<file path="src/rtl/direction_input_queue_pkg.sv">
// direction_input_queue_pkg: direction codes and helpers shared by the input queue
package direction_input_queue_pkg;
  typedef enum logic [1:0] {TOP_DIR = 2'b00, RIGHT_DIR = 2'b01, DOWN_DIR = 2'b10, LEFT_DIR = 2'b11} dir_t;
  localparam int DEFAULT_DEBOUNCE_CYCLES = 4;
  function automatic dir_t opposite(input dir_t d);
    return dir_t'(d ^ 2'b10);
  endfunction
endpackage

</file>
<file path="src/rtl/direction_input_queue_debounce.sv">
// button_debounce: two-flop synchroniser, stability counter and debounced rising-edge pulse
module button_debounce #(
  parameter int DEBOUNCE_CYCLES = 4,
  parameter int CNT_W = $clog2(DEBOUNCE_CYCLES + 1)
) (
  input  logic clk,
  input  logic reset,
  input  logic raw,
  output logic level,
  output logic rise
);
  logic [1:0] sync;
  logic state;
  logic flip;
  logic [CNT_W-1:0] cnt;
  // level/rise show the post-edge state so the top can act on the flip in the same edge
  always_comb begin
    flip = (sync[1] != state) && (cnt == CNT_W'(DEBOUNCE_CYCLES - 1));
    level = state ^ flip;
    rise = flip & ~state;
  end
  always_ff @(posedge clk) begin
    if (reset) begin
      sync <= '0;
      state <= 1'b0;
      cnt <= '0;
    end else begin
      sync <= {sync[0], raw};
      state <= level;
      cnt <= (sync[1] == state || flip) ? '0 : cnt + 1'b1;
    end
  end
endmodule

</file>
<file path="src/rtl/direction_input_queue.sv">
// direction_input_queue: debounced buttons to validated direction requests, released one per tick
module direction_input_queue
  import direction_input_queue_pkg::*;
#(
  parameter int DEBOUNCE_CYCLES = DEFAULT_DEBOUNCE_CYCLES,
  parameter int CNT_W = $clog2(DEBOUNCE_CYCLES + 1),
  parameter int QUEUE_DEPTH = 4,
  parameter dir_t INIT_DIR = TOP_DIR
) (
  input  logic clk,
  input  logic reset,
  input  logic left,
  input  logic right,
  input  logic up,
  input  logic down,
  input  logic tick,
  output dir_t dir,
  output logic dir_changed,
  output logic reject,
  output logic overflow,
  output logic [$clog2(QUEUE_DEPTH+1)-1:0] queue_count
);
  localparam int PTR_W = $clog2(QUEUE_DEPTH);
  localparam int CW = $clog2(QUEUE_DEPTH + 1);
  logic [3:0] btn, level, rise;
  dir_t fifo [QUEUE_DEPTH];
  logic [PTR_W-1:0] rd, wr;
  dir_t cand, ref_dir;
  logic valid, bad, accept, full, pop, push, rej, ovf;
  // bit index equals the direction code
  assign btn = {left, down, right, up};
  for (genvar g = 0; g < 4; g++) begin : g_btn
    button_debounce #(.DEBOUNCE_CYCLES(DEBOUNCE_CYCLES), .CNT_W(CNT_W)) u_db (
      .clk(clk), .reset(reset), .raw(btn[g]), .level(level[g]), .rise(rise[g])
    );
  end
  always_comb begin
    cand = rise[1] ? RIGHT_DIR : rise[2] ? DOWN_DIR : rise[3] ? LEFT_DIR : TOP_DIR;
    ref_dir = (queue_count != '0) ? fifo[wr - 1'b1] : dir;
    valid = $onehot(rise) && $onehot(level);
    bad = (cand == ref_dir) || (cand == opposite(ref_dir));
    accept = valid && !bad;
    rej = (|rise) && !accept;
    full = queue_count == CW'(QUEUE_DEPTH);
    pop = tick && (queue_count != '0);
    push = accept && (!full || pop);
    ovf = accept && full && !pop;
  end
  always_ff @(posedge clk) begin
    if (push) fifo[wr] <= cand;
  end
  always_ff @(posedge clk) begin
    if (reset) begin
      rd <= '0;
      wr <= '0;
      queue_count <= '0;
      dir <= INIT_DIR;
      dir_changed <= 1'b0;
      reject <= 1'b0;
      overflow <= 1'b0;
    end else begin
      if (push) wr <= wr + 1'b1;
      if (pop) begin
        rd <= rd + 1'b1;
        dir <= fifo[rd];
      end
      queue_count <= queue_count + CW'(push) - CW'(pop);
      dir_changed <= pop;
      reject <= rej;
      overflow <= ovf;
    end
  end
endmodule

</file>
<file path="config.mk">
export PLATFORM = asap7
export DESIGN_NAME = direction_input_queue
export DESIGN_NICKNAME = d
export VERILOG_FILES = /design/src/rtl/direction_input_queue_pkg.sv /design/src/rtl/direction_input_queue_debounce.sv /design/src/rtl/direction_input_queue.sv
export SDC_FILE = /design/constraint.sdc
export NUM_CORES = 1
export LEC_CHECK = 0
export BUFFER_PORTS_ARGS = -buffer_cell BUFx2_ASAP7_75t_R
export CAP_MARGIN = 20
export CORE_MARGIN = 1.2
export CORE_UTILIZATION = 45
export CORNER = BC
export CTS_CLUSTER_SIZE = 8
export DETAILED_ROUTE_END_ITERATION = 8
export GPL_ROUTABILITY_DRIVEN = 0
export PLACE_DENSITY = 0.68
export SLEW_MARGIN = 30
export SYNTH_ARGS = -nofsm -noshare
export SYNTH_HDL_FRONTEND = slang
export SYNTH_SLANG_ARGS = --single-unit
</file>
<file path="constraint.sdc">
# times in ps, capacitances in fF
create_clock -name clk -period 360 [get_ports clk]
set_input_delay 54 -clock clk [delete_from_list [all_inputs] [get_ports clk]]
set_output_delay 54 -clock clk [all_outputs]
set_load 1 [all_outputs]
</file>
==> implementation parameters, run 1 <==
Parameter                              Value

Detailed routing
  Wire per inst ... 1.60 µm
  Total length of routed wires ... 493 µm
  Post-detailed-route count of antenna-violating nets ... 0
  Detailed-route DRC error count ... 0
  Iteration-0 DRC Markers ... 29
  Drt via density ... 6.56
  Number of vias after detailed routing ... 2019
  First drt pass iteration count ... 2

Power
  Leakage power summed over all cells ... 21.5 nW
  Total power divided by cell area ... 13200 nW/µm²
  Worst-case vdd ir drop ... 2.99 mV

Place
  Setup Slack @ Placement ... 44.8 ps
  Post-placement cell count ... 300
  Cell Area, Placed ... 33.1 µm²
  Number of input and output port buffers inserted ... 14
  Post-DP HPWL ... 355 µm

Yosys
  Register bit total from synthesis ... 44
  Total nets after synthesis ... 239
  Portion of the post-synthesis area used by sequential elements ... 41.6%
  Synthesized area ... 30.8 µm²
  Largest cells by area after synthesis ... DFFHQNx1_ASAP7_75t_R (42%), OA211x2_ASAP7_75t_R (5.7%), INVx1_ASAP7_75t_R (4.7%)
  Number of different library cells in the post-synthesis netlist ... 33
  Avg Synthesized Cell Area ... 0.133 µm²
  Yosys warns ... 1
  Largest area contributor in the netlist ... DFFHQNx1_ASAP7_75t_R
  Area share of the largest cell type after synthesis ... 41.6%
  Post-Syn Instances ... 231

Setup path
  CP Max Fanout ... 10
  Reg2Reg Launch Point ... wr[0]$_SDFFE_PP0P_
  Data required time at the worst endpoint ... 394 ps
  Critical path's largest stage delay ... 58 ps
  Endpoint class of the critical path ... flip-flop
  Cell-by-cell trace of the critical path ... INVx1 > OA211x2 > OR3x2 > AO221x1 > AOI21x1 > AND3x1 > OAI21x1 > FAx1 > XNOR2x2 > XNOR2x2 > AND2x2
  Max stage delay cell, worst path ... DFFHQNx1_ASAP7_75t_R
  Cell mode on critical path ... XNOR2x2_ASAP7_75t_R
  Setup Crit Path Kind ... reg -> reg
  Worst setup path startpoint ... wr[0]$_SDFFE_PP0P_
  Arrival time of the worst setup path ... 352 ps
  Type of element launching the critical path ... flip-flop

Clock network
  CTS Buffer Depth ... 2
  Clock latency reported for the late side of the worst-skew pair ... 43 ps
  Clk slew on worst S/H paths ... 35 ps
  TritonCTS clock tree ... built
  Number of buffers created by CTS ... 5
  Number of gates given a new drive strength after cts ... 0
  Total setup buffers inserted after CTS ... 0
  Number of sinks driven by the clock tree ... 44
  Root cell of the clock tree ... BUFx2_ASAP7_75t_R
  H-tree depth ... 2
  Number of buffers inserted for hold repair after clock tree synthesis ... 0

Global route
  Total gr overflow ... 0
  Via count of the first global-routing pass ... 1790
  First-pass GRT wire length ... 821 µm
  GR Util All Layers ... 5.56%
  Largest net degree at the start of global routing ... 30

Layout
  Seq. cell area ... 12.8 µm²
  Non-filler cells, final ... 308
  Area of all placed cells without fillers ... 33.7 µm²
  Area Overhead vs Synth ... 9.46%
  Most common library cell in the layout ignoring fill and taps ... DFFHQNx1_ASAP7_75t_R
  Fraction of final layout cells with drive strength greater than 1 ... 32.7%
  Number of inserted diodes ... 0
  Filler Cell Count ... 341
  Area taken by multi-input logic gates ... 15.9 µm²
  Commonest cells after routing, fill and taps aside ... DFFHQNx1_ASAP7_75t_R (44), INVx1_ASAP7_75t_R (33), BUFx2_ASAP7_75t_R (19)
  Net count, final ... 255

Timing
  Max_slew headroom ... 56.6%
  Minimum period implied by the final worst setup slack ... 318 ps
  Worst clock skew ... 5.03 ps
  Final period utilization ... 88.4%
  Maximum frequency from static timing analysis ... 3140 MHz
  Setup violations, final ... 0
  Count of endpoints failing hold in the final timing report ... 0
  Unrepaired setup endpoints after global routing ... false
  Worst Hold Margin ... 19.2 ps
  Max-slew violation total from the final report ... 0
  Setup slack of the critical path after layout ... 41.8 ps
  Final total negative setup slack ... 0 ps
  Slew of the pin with the lowest slew margin ... 139 ps

Job
  Max-cap viol count ... 0

Floorplan
  Initial cell density of the core ... 46.4%
  Vert. Die Dim ... 10.7 µm
  Area of the die ... 114 µm²
  Area of the placeable core ... 66.5 µm²
  Num rows ... 30
  Chip width ... 10.7 µm
  I/O pin cnt ... 15

Hold path
  Min-Delay Startpoint ... right
  Hold Path Class ... in -> reg

Status
  Status ... finished clean
## final timing paths
check             slack [ps]                          endpoint  cells past startpoint
hold reg to reg           34  g_btn[0].u_db.sync[1]$_SDFF_PP0_                      1
hold / removal            19  g_btn[1].u_db.sync[0]$_SDFF_PP0_                      2
setup reg to reg          42         queue_count[2]$_SDFF_PP0_                     11
setup / recovery          42         queue_count[2]$_SDFF_PP0_                     11
## cell families (layout without fill, tap and decap cells)
kind of cell	Yosys count	in the layout	synth area share, %
AO/OA/AOI/OAI	49	49	18.1
adder cells (fa/ha/maj)	1	1	0.662
flip-flops	44	44	41.6
buffers and inverters	40	57	6.76
XOR/XNOR	11	11	5.72
AND/OR/NAND/NOR	86	86	27.2
## layer usage
metal / routed length (µm) / vias up / GRT usage (%) / share of wire (%)
M1: - / 838 / - / -
M2: 224 / 1098 / 13.8 / 45
M3: 224 / 76 / 9.87 / 45
M4: 37 / 7 / 2.15 / 7.5
M5: 6 / 0 / 1.34 / 1.2
M6: 0 / 0 / 0 / 0
M7: 0 / - / 0 / 0
## flip-flops by register name, indices dropped and copies added, names as in the netlist
signal and flops:
reject 1, dir 2, g_btn.u_db.cnt 12, overflow 1, g_btn.u_db.state 4, fifo 8
queue_count 3, rd 2, dir_changed 1, wr 2, g_btn.u_db.sync 8
## metrics by stage
step / power, W / util [%]
finish: 0.000445 / 50.7
global route: 0.000459 / 50.7
CTS: 0.000447 / 50.7
detailed placement: 0.000358 / 49.8
global placement: 0.000358 / 49.8
floorplan: 0.000338 / -
## final cells by class
type / instances / area share (%)
Sequential cell: 44 / 38.0
Tap cell: 60 / 5.19
Clock inverter: 3 / 0.821
Multi-Input combinational cell: 147 / 47.1
Clock buffer: 5 / 1.08
Timing Repair Buffer: 15 / 3.28
Inverter: 34 / 4.45
## report_power, final
group	switching (W)	internal [W]	leakage (nW)	total, W
Clock	0.0000686	0.0000259	0.429	0.0000946
Combinational	0.0000631	0.0000687	13.8	0.000132
Sequential	0.0000129	0.000206	7.21	0.000219
Total	0.000145	0.000301	21.5	0.000445
## Yosys cell counts, drive strengths merged
| cell type | n |
|---|---|
| NAND2 | 13 |
| AOI21 | 5 |
| AO221 | 2 |
| OR3 | 7 |
| AOI221 | 1 |
| XNOR2 | 3 |
| XOR2 | 8 |
| AND4 | 11 |
| AO32 | 1 |
| OR5 | 6 |
| FA | 1 |
| OA21 | 12 |
| OA222 | 1 |
| DFFHQN | 44 |
| NOR2 | 9 |
| OAI21 | 4 |
| OAI22 | 1 |
| AO21 | 7 |
| AND3 | 15 |
| NAND3 | 2 |
| BUF | 6 |
| OR4 | 5 |
| AND2 | 12 |
| AND5 | 2 |
| INV | 34 |
| OA211 | 15 |
| NOR3 | 1 |
| OR2 | 3 |
## worst max-delay path, delay by kind of cell, from the launching register on
| family | cells | cell delay [ps] |
|---|---|---|
| XOR/XNOR | 2 | 48 |
| AO/OA/AOI/OAI | 4 | 96 |
| flip-flops | 1 | 58 |
| AND/OR/NAND/NOR | 3 | 69 |
| adder cells (fa/ha/maj) | 1 | 19 |
| buffers and inverters | 1 | 20 |
(Power assumes the default switching activity.)
==> inputs of run 2 (changes only) <==
--- a/config.mk
+++ b/config.mk
@@ -14,6 +14,7 @@
 export DETAILED_ROUTE_END_ITERATION = 8
 export GPL_ROUTABILITY_DRIVEN = 0
 export PLACE_DENSITY = 0.68
+export REMOVE_ABC_BUFFERS = 1
 export SLEW_MARGIN = 30
 export SYNTH_ARGS = -nofsm -noshare
 export SYNTH_HDL_FRONTEND = slang
==> constraint.sdc (replaced) <==
# times in ps, capacitances in fF
create_clock -name clk -period 360 [get_ports clk]
set_input_delay 36 -clock clk [delete_from_list [all_inputs] [get_ports clk]]
set_output_delay 36 -clock clk [all_outputs]
set_load 1 [all_outputs]
==> implementation parameters, run 2 (same netlist as run 1, synthesis figures left out) <==
Parameter                              Value

Job
  Max-cap viol count ... 0 (unchanged)

Power
  Leakage power summed over all cells ... 22.3 nW (was 21.5 nW)
  Worst-case vdd ir drop ... 2.85 mV (was 2.99 mV)
  Power consumption ... 0.000515 W (was 0.000445 W)
  Total power divided by cell area ... 15000 nW/µm² (was 13200 nW/µm²)

Floorplan
  Num rows ... 30 (unchanged)
  Initial cell density of the core ... 46.4% (unchanged)
  I/O pin cnt ... 15 (unchanged)
  Area of the placeable core ... 66.5 µm² (unchanged)
  Chip width ... 10.7 µm (unchanged)
  Area of the die ... 114 µm² (unchanged)
  Vert. Die Dim ... 10.7 µm (unchanged)

Setup path
  Arrival time of the worst setup path ... 350 ps (was 352 ps)
  Setup Crit Path Kind ... reg -> reg (unchanged)
  CP Max Fanout ... 10 (unchanged)
  Cell depth of the worst flop-to-flop path ... 11 (unchanged)
  Max stage delay cell, worst path ... DFFHQNx1_ASAP7_75t_R (unchanged)
  Flop-to-flop setup slack ... 44 ps (was 42 ps)
  Cell mode on critical path ... XNOR2x2_ASAP7_75t_R (unchanged)
  Type of element launching the critical path ... flip-flop (unchanged)
  Reg2Reg Launch Point ... wr[0]$_SDFFE_PP0P_ (unchanged)
  Family of cells with the greatest summed delay on the critical path ... compound AO/OA/AOI/OAI gates (unchanged)
  Reg2reg end ... queue_count[2]$_SDFF_PP0_ (unchanged)
  Endpoint class of the critical path ... flip-flop (unchanged)
  Cell-by-cell trace of the critical path ... INVx1 > OA211x2 > OR3x2 > AO221x1 > AOI21x1 > AND3x1 > OAI21x1 > FAx1 > XNOR2x2 > XNOR2x2 > AND2x2 (unchanged)
  Data required time at the worst endpoint ... 394 ps (about the same)
  Critical path buffers and inverters ... 1 (unchanged)
  Critical path's largest stage delay ... 56 ps (was 58 ps)

Layout
  Largest register FFs ... 12 (unchanged)
  Filler Cell Count ... 359 (was 341)
  Commonest cells after routing, fill and taps aside ... DFFHQNx1_ASAP7_75t_R (44), INVx1_ASAP7_75t_R (33), BUFx2_ASAP7_75t_R (19) (unchanged)
  Biggest registers after layout ... g_btn.u_db.cnt (12), fifo (8), g_btn.u_db.sync (8) (unchanged)
  Fraction of final layout cells with drive strength greater than 1 ... 32.7% (unchanged)
  Number of inserted diodes ... 0 (unchanged)
  Most common library cell in the layout ignoring fill and taps ... DFFHQNx1_ASAP7_75t_R (unchanged)
  Net count, final ... 255 (unchanged)
  Area Overhead vs Synth ... 11.8% (was 9.46%)
  Area of all placed cells without fillers ... 34.5 µm² (was 33.7 µm²)
  Top register by number of flip-flops ... g_btn.u_db.cnt (unchanged)

Detailed routing
  Number of vias after detailed routing ... 2057 (was 2019)
  Total length of routed wires ... 474 µm (was 493 µm)
  Detailed-route DRC error count ... 0 (unchanged)
  Post-detailed-route count of antenna-violating nets ... 0 (unchanged)
  Iteration-0 DRC Markers ... 60 (was 29)
  Wire per inst ... 1.54 µm (was 1.60 µm)
  First drt pass iteration count ... 3 (was 2)
  Drt via density ... 6.68 (was 6.56)

Timing
  Unrepaired setup endpoints after global routing ... false (unchanged)
  Worst Hold Margin ... 2.24 ps (was 19.2 ps)
  Slew of the pin with the lowest slew margin ... 143 ps (was 139 ps)
  Final total negative setup slack ... 0 ps (unchanged)
  Worst clock skew ... 5.37 ps (was 5.03 ps)
  Maximum frequency from static timing analysis ... 3170 MHz (was 3140 MHz)
  Max-slew violation total from the final report ... 0 (unchanged)
  Final period utilization ... 87.7% (was 88.4%)
  Minimum period implied by the final worst setup slack ... 316 ps (was 318 ps)
  Setup violations, final ... 0 (unchanged)
  Max_slew headroom ... 55.4% (was 56.6%)
  Count of endpoints failing hold in the final timing report ... 0 (unchanged)

Hold path
  Min-Delay Startpoint ... left (was right)
  WHS Endpoint ... g_btn[3].u_db.sync[0]$_SDFF_PP0_ (was g_btn[1].u_db.sync[0]$_SDFF_PP0_)
  Depth of the worst hold-timing path ... 2 (unchanged)
  Hold Path Class ... in -> reg (unchanged)

Clock network
  TritonCTS clock tree ... built (unchanged)
  Number of sinks driven by the clock tree ... 44 (unchanged)
  CTS Buffer Depth ... 2 (unchanged)
  Number of gates given a new drive strength after cts ... 0 (unchanged)
  Number of buffers inserted for hold repair after clock tree synthesis ... 0 (unchanged)
  Root cell of the clock tree ... BUFx2_ASAP7_75t_R (unchanged)
  Clock latency reported for the late side of the worst-skew pair ... 42 ps (was 43 ps)
  H-tree depth ... 2 (unchanged)
  Clk slew on worst S/H paths ... 33 ps (was 35 ps)
  Total setup buffers inserted after CTS ... 0 (unchanged)
  Number of buffers created by CTS ... 5 (unchanged)

Global route
  Largest net degree at the start of global routing ... 30 (unchanged)
  Via count of the first global-routing pass ... 1839 (was 1790)
  First-pass GRT wire length ... 817 µm (was 821 µm)
  Total gr overflow ... 0 (unchanged)
  GR Util All Layers ... 5.50% (was 5.56%)

Place
  Post-DP HPWL ... 356 µm (was 355 µm)
  Cell Area, Placed ... 33.1 µm² (unchanged)
  Number of input and output port buffers inserted ... 14 (unchanged)

Status
  Status ... finished clean (unchanged)
==> run 2: cell types whose count changed in the layout (fill, tap and decap cells not counted), sizes merged <==
cell,delta
INV,-3
BUF,+3
==> run 2: power by group <==
| part | switching (W) | internal, W |
|---|---|---|
| Combinational | 0.0000635 | 0.0000687 |
| Clock | 0.0000648 | 0.0000995 |
| Sequential | 0.0000128 | 0.000206 |
| Total | 0.000141 | 0.000374 |
==> run 2: final cells by class <==
cell class	count	area [µm²]	area share, %
Clock buffer	8	1.36	3.94
Inverter	34	1.50	4.36
Multi-Input combinational cell	147	15.9	46.2
Sequential cell	44	12.8	37.2
Tap cell	60	1.75	5.08
Timing Repair Buffer	15	1.11	3.22
==> run 2: stage by stage <==
stage,instances,util (%),worst slack [ps]
2_1_floorplan,225,-,46.4
3_3_place_gp,300,49.8,48.2
3_5_place_dp,300,49.8,44.8
4_1_cts,308,51.8,45.7
5_1_grt,308,51.8,32.2
6_report,308,51.8,44.2
==> run 2: how the worst max path moves through the flow <==
stage | end | cells past startpoint | slack (ps) | from
5_1_grt | queue_count[2]$_SDFF_PP0_ | 11 | 32 | wr[0]$_SDFFE_PP0P_
2_1_floorplan | queue_count[2]$_SDFF_PP0_ | 11 | 46 | g_btn[3].u_db.state$_SDFF_PP0_
3_3_place_gp | queue_count[2]$_SDFF_PP0_ | 11 | 48 | wr[0]$_SDFFE_PP0P_
4_1_cts | queue_count[2]$_SDFF_PP0_ | 11 | 46 | wr[0]$_SDFFE_PP0P_
3_5_place_dp | queue_count[2]$_SDFF_PP0_ | 11 | 45 | wr[0]$_SDFFE_PP0P_
6_report | queue_count[2]$_SDFF_PP0_ | 11 | 44 | wr[0]$_SDFFE_PP0P_
==> run 2: routing by layer <==
layer	GRT usage [%]	vias to the layer above	wire length (µm)
M5	1.90	0	13
M4	1.79	12	29
M3	10.4	78	226
M1	-	838	-
M6	0	0	0
M2	12.8	1129	204
M7	0	-	0
==> inputs of run 3 (changes only) <==
--- a/config.mk
+++ b/config.mk
@@ -7,6 +7,7 @@
 export LEC_CHECK = 0
 export BUFFER_PORTS_ARGS = -buffer_cell BUFx2_ASAP7_75t_R
 export CAP_MARGIN = 20
+export CORE_ASPECT_RATIO = 2
 export CORE_MARGIN = 1.2
 export CORE_UTILIZATION = 45
 export CORNER = BC
==> implementation parameters, run 3 (same netlist as run 1, synthesis figures left out) <==
Parameter                              Value

Status
  Status ... finished clean (unchanged)

Hold path
  Depth of the worst hold-timing path ... 2 (unchanged)
  Min-Delay Startpoint ... up (was left)
  WHS Endpoint ... g_btn[0].u_db.sync[0]$_SDFF_PP0_ (was g_btn[3].u_db.sync[0]$_SDFF_PP0_)
  Hold Path Class ... in -> reg (unchanged)

Detailed routing
  Iteration-0 DRC Markers ... 35 (was 60)
  Post-detailed-route count of antenna-violating nets ... 0 (unchanged)
  First drt pass iteration count ... 3 (unchanged)
  Wire per inst ... 1.49 µm (was 1.54 µm)
  Number of vias after detailed routing ... 1971 (was 2057)
  WL M2 ... 156 µm (was 204 µm)
  Detailed-route DRC error count ... 0 (unchanged)
  M3 WL post-DR ... 307 µm (was 226 µm)
  M4 wirelength from detailed routing ... 17 µm (was 29 µm)
  Drt via density ... 5.92 (was 6.68)
  Total length of routed wires ... 497 µm (was 474 µm)

Clock network
  Number of sinks driven by the clock tree ... 44 (unchanged)
  Number of buffers inserted for hold repair after clock tree synthesis ... 0 (unchanged)
  Clk slew on worst S/H paths ... 17 ps (was 33 ps)
  TritonCTS clock tree ... built (unchanged)
  Number of gates given a new drive strength after cts ... 0 (unchanged)
  Root cell of the clock tree ... BUFx4_ASAP7_75t_R (was BUFx2_ASAP7_75t_R)
  Total setup buffers inserted after CTS ... 0 (unchanged)
  Clock latency reported for the late side of the worst-skew pair ... 43 ps (was 42 ps)
  Number of buffers created by CTS ... 5 (unchanged)
  H-tree depth ... 2 (unchanged)
  CTS Buffer Depth ... 2 (unchanged)

Floorplan
  Area of the die ... 116 µm² (was 114 µm²)
  Vert. Die Dim ... 14.1 µm (was 10.7 µm)
  Chip width ... 8.25 µm (was 10.7 µm)
  Area of the placeable core ... 65.5 µm² (was 66.5 µm²)
  Initial cell density of the core ... 47.0% (was 46.4%)
  Num rows ... 42 (was 30)
  I/O pin cnt ... 15 (unchanged)

Place
  Number of input and output port buffers inserted ... 14 (unchanged)
  Post-DP HPWL ... 394 µm (was 356 µm)
  Cell Area, Placed ... 33.9 µm² (was 33.1 µm²)
  Post-placement cell count ... 325 (was 300)

Setup path
  Cell depth of the worst flop-to-flop path ... 11 (unchanged)
  Type of element launching the critical path ... flip-flop (unchanged)
  Cell count along the critical path ... 11 (unchanged)
  CP Max Fanout ... 5 (was 10)
  Reg2reg end ... queue_count[2]$_SDFF_PP0_ (unchanged)
  Reg2Reg Launch Point ... g_btn[3].u_db.state$_SDFF_PP0_ (was wr[0]$_SDFFE_PP0P_)
  Family of cells with the greatest summed delay on the critical path ... simple AND/OR/NAND/NOR gates (was compound AO/OA/AOI/OAI gates)
  Cell-by-cell trace of the critical path ... INVx2 > OR5x1 > OA211x2 > NAND3x2 > AO21x1 > AND2x2 > OAI21x1 > FAx1 > XNOR2x2 > XNOR2x2 > AND2x2 (was INVx1 > OA211x2 > OR3x2 > AO221x1 > AOI21x1 > AND3x1 > OAI21x1 > FAx1 > XNOR2x2 > XNOR2x2 > AND2x2)
  Max stage delay cell, worst path ... DFFHQNx1_ASAP7_75t_R (unchanged)
  Critical path buffers and inverters ... 1 (unchanged)
  Critical path's largest stage delay ... 52 ps (was 56 ps)
  Data required time at the worst endpoint ... 396 ps (was 394 ps)
  Flop-to-flop setup slack ... 65 ps (was 44 ps)
  Arrival time of the worst setup path ... 331 ps (was 350 ps)
  Setup Crit Path Kind ... reg -> reg (unchanged)
  Endpoint class of the critical path ... flip-flop (unchanged)

Timing
  Slew of the pin with the lowest slew margin ... 136 ps (was 143 ps)
  Max-slew violation total from the final report ... 0 (unchanged)
  Setup violations, final ... 0 (unchanged)
  Worst clock skew ... 3.18 ps (was 5.37 ps)
  Unrepaired setup endpoints after global routing ... false (unchanged)
  Final total negative setup slack ... 0 ps (unchanged)
  Minimum period implied by the final worst setup slack ... 295 ps (was 316 ps)
  Final period utilization ... 81.8% (was 87.7%)
  Count of endpoints failing hold in the final timing report ... 0 (unchanged)
  Max_slew headroom ... 57.6% (was 55.4%)
  Maximum frequency from static timing analysis ... 3390 MHz (was 3170 MHz)

Layout
  Area Overhead vs Synth ... 12.4% (was 11.8%)
  Fraction of final layout cells with drive strength greater than 1 ... 32.9% (was 32.7%)
  Number of inserted diodes ... 0 (unchanged)
  Largest register FFs ... 12 (unchanged)
  Most common library cell in the layout ignoring fill and taps ... DFFHQNx1_ASAP7_75t_R (unchanged)
  Commonest cells after routing, fill and taps aside ... DFFHQNx1_ASAP7_75t_R (44), INVx1_ASAP7_75t_R (33), BUFx2_ASAP7_75t_R (16) (was DFFHQNx1_ASAP7_75t_R (44), INVx1_ASAP7_75t_R (33), BUFx2_ASAP7_75t_R (19))
  Net count, final ... 256 (was 255)
  Top register by number of flip-flops ... g_btn.u_db.cnt (unchanged)
  Area of all placed cells without fillers ... 34.7 µm² (was 34.5 µm²)
  Biggest registers after layout ... g_btn.u_db.cnt (12), fifo (8), g_btn.u_db.sync (8) (unchanged)
  Non-filler cells, final ... 333 (was 308)

Job
  Max-cap viol count ... 0 (unchanged)

Power
  Cell-internal power ... 0.000322 W (was 0.000374 W)
  Switching power summed over all nets ... 0.000134 W (was 0.000141 W)
  Sequential group share of total power ... 48.1% (was 42.5%)
  Net switching share of the total power ... 29.5% (was 27.4%)
  Leakage power summed over all cells ... 21.7 nW (was 22.3 nW)
  Worst-case vdd ir drop ... 8.68 mV (was 2.85 mV)
  Total power divided by cell area ... 13200 nW/µm² (was 15000 nW/µm²)
  Combinational share of power ... 29.0% (was 25.7%)
  Proportion of power drawn by the clock network ... 23.0% (was 31.9%)

Global route
  M2 routing resource usage after global routing ... 8.57% (was 12.8%)
  Total gr overflow ... 0 (unchanged)
  Via count of the first global-routing pass ... 1987 (was 1839)
  GR Util All Layers ... 5.58% (was 5.50%)
  M3 GRT Util ... 14.3% (was 10.4%)
  Layer with the highest usage ... M3 (was M2)
  Largest net degree at the start of global routing ... 30 (unchanged)
  First-pass GRT wire length ... 834 µm (was 817 µm)
  M4 demand-to-capacity share in global routing ... 1.68% (was 1.79%)
run 3: changes by cell type in the layout (fill, tap and decap cells not counted):
cell | before | now
BUFx4_ASAP7_75t_R | 0 | 5
BUFx2_ASAP7_75t_R | 19 | 16
BUFx24_ASAP7_75t_R | 2 | 0
BUFx3_ASAP7_75t_R | 1 | 2
run 3: routing by layer:
layer,vias to the layer above,share of wire [%]
M2,1077,31
M4,14,3.4
M6,0,0
M3,40,62
M7,-,0
M5,0,2.8
M1,840,-
run 3: power groups by stage:
stage / combinational, W / clock (W) / sequential [W]
2_1_floorplan: 0.000112 / 0 / 0.000225
3_3_place_gp: 0.000133 / 0 / 0.000227
3_5_place_dp: 0.000133 / 0 / 0.000227
4_1_cts: 0.000134 / 0.000106 / 0.000220
5_1_grt: 0.000138 / 0.000111 / 0.000220
6_report: 0.000132 / 0.000105 / 0.000220
run 3: metrics by stage:
stage,hold WS (ps),utilization [%],setup WS (ps),total power [W]
after floorplan,30.7,-,46.4,0.000337
after global placement,32.9,51.7,62.8,0.000360
after detailed placement,33.3,51.7,61.0,0.000360
after CTS,3.26,52.9,64.8,0.000460
after global routing,2.32,52.9,57.5,0.000469
final,4.02,52.9,65.4,0.000457
run 3: how the worst max path moves through the flow:
stage / from / to / slack (ps)
after CTS: g_btn[3].u_db.state$_SDFF_PP0_ / queue_count[2]$_SDFF_PP0_ / 65
after floorplan: g_btn[3].u_db.state$_SDFF_PP0_ / queue_count[2]$_SDFF_PP0_ / 46
final: g_btn[3].u_db.state$_SDFF_PP0_ / queue_count[2]$_SDFF_PP0_ / 65
after detailed placement: g_btn[3].u_db.state$_SDFF_PP0_ / queue_count[2]$_SDFF_PP0_ / 61
after global placement: g_btn[3].u_db.state$_SDFF_PP0_ / queue_count[2]$_SDFF_PP0_ / 63
after global routing: g_btn[3].u_db.state$_SDFF_PP0_ / queue_count[2]$_SDFF_PP0_ / 57
run 3: worst reg2reg max path: stages, from the launching register on:
cell and delay (ps):
DFFHQNx1_ASAP7_75t_R 52, INVx2_ASAP7_75t_R 10, OR5x1_ASAP7_75t_R 45, OA211x2_ASAP7_75t_R 38
NAND3x2_ASAP7_75t_R 17, AO21x1_ASAP7_75t_R 17, AND2x2_ASAP7_75t_R 20, OAI21x1_ASAP7_75t_R 10
FAx1_ASAP7_75t_R 19, XNOR2x2_ASAP7_75t_R 28, XNOR2x2_ASAP7_75t_R 20, AND2x2_ASAP7_75t_R 14
run 3: final cells by class:
cell class | instances | area (µm²)
Timing Repair Buffer | 16 | 1.20
Inverter | 34 | 1.50
Tap cell | 84 | 2.45
Multi-Input combinational cell | 147 | 15.9
Fill cell | 353 | 30.9
Sequential cell | 44 | 12.8
Clock buffer | 8 | 0.773
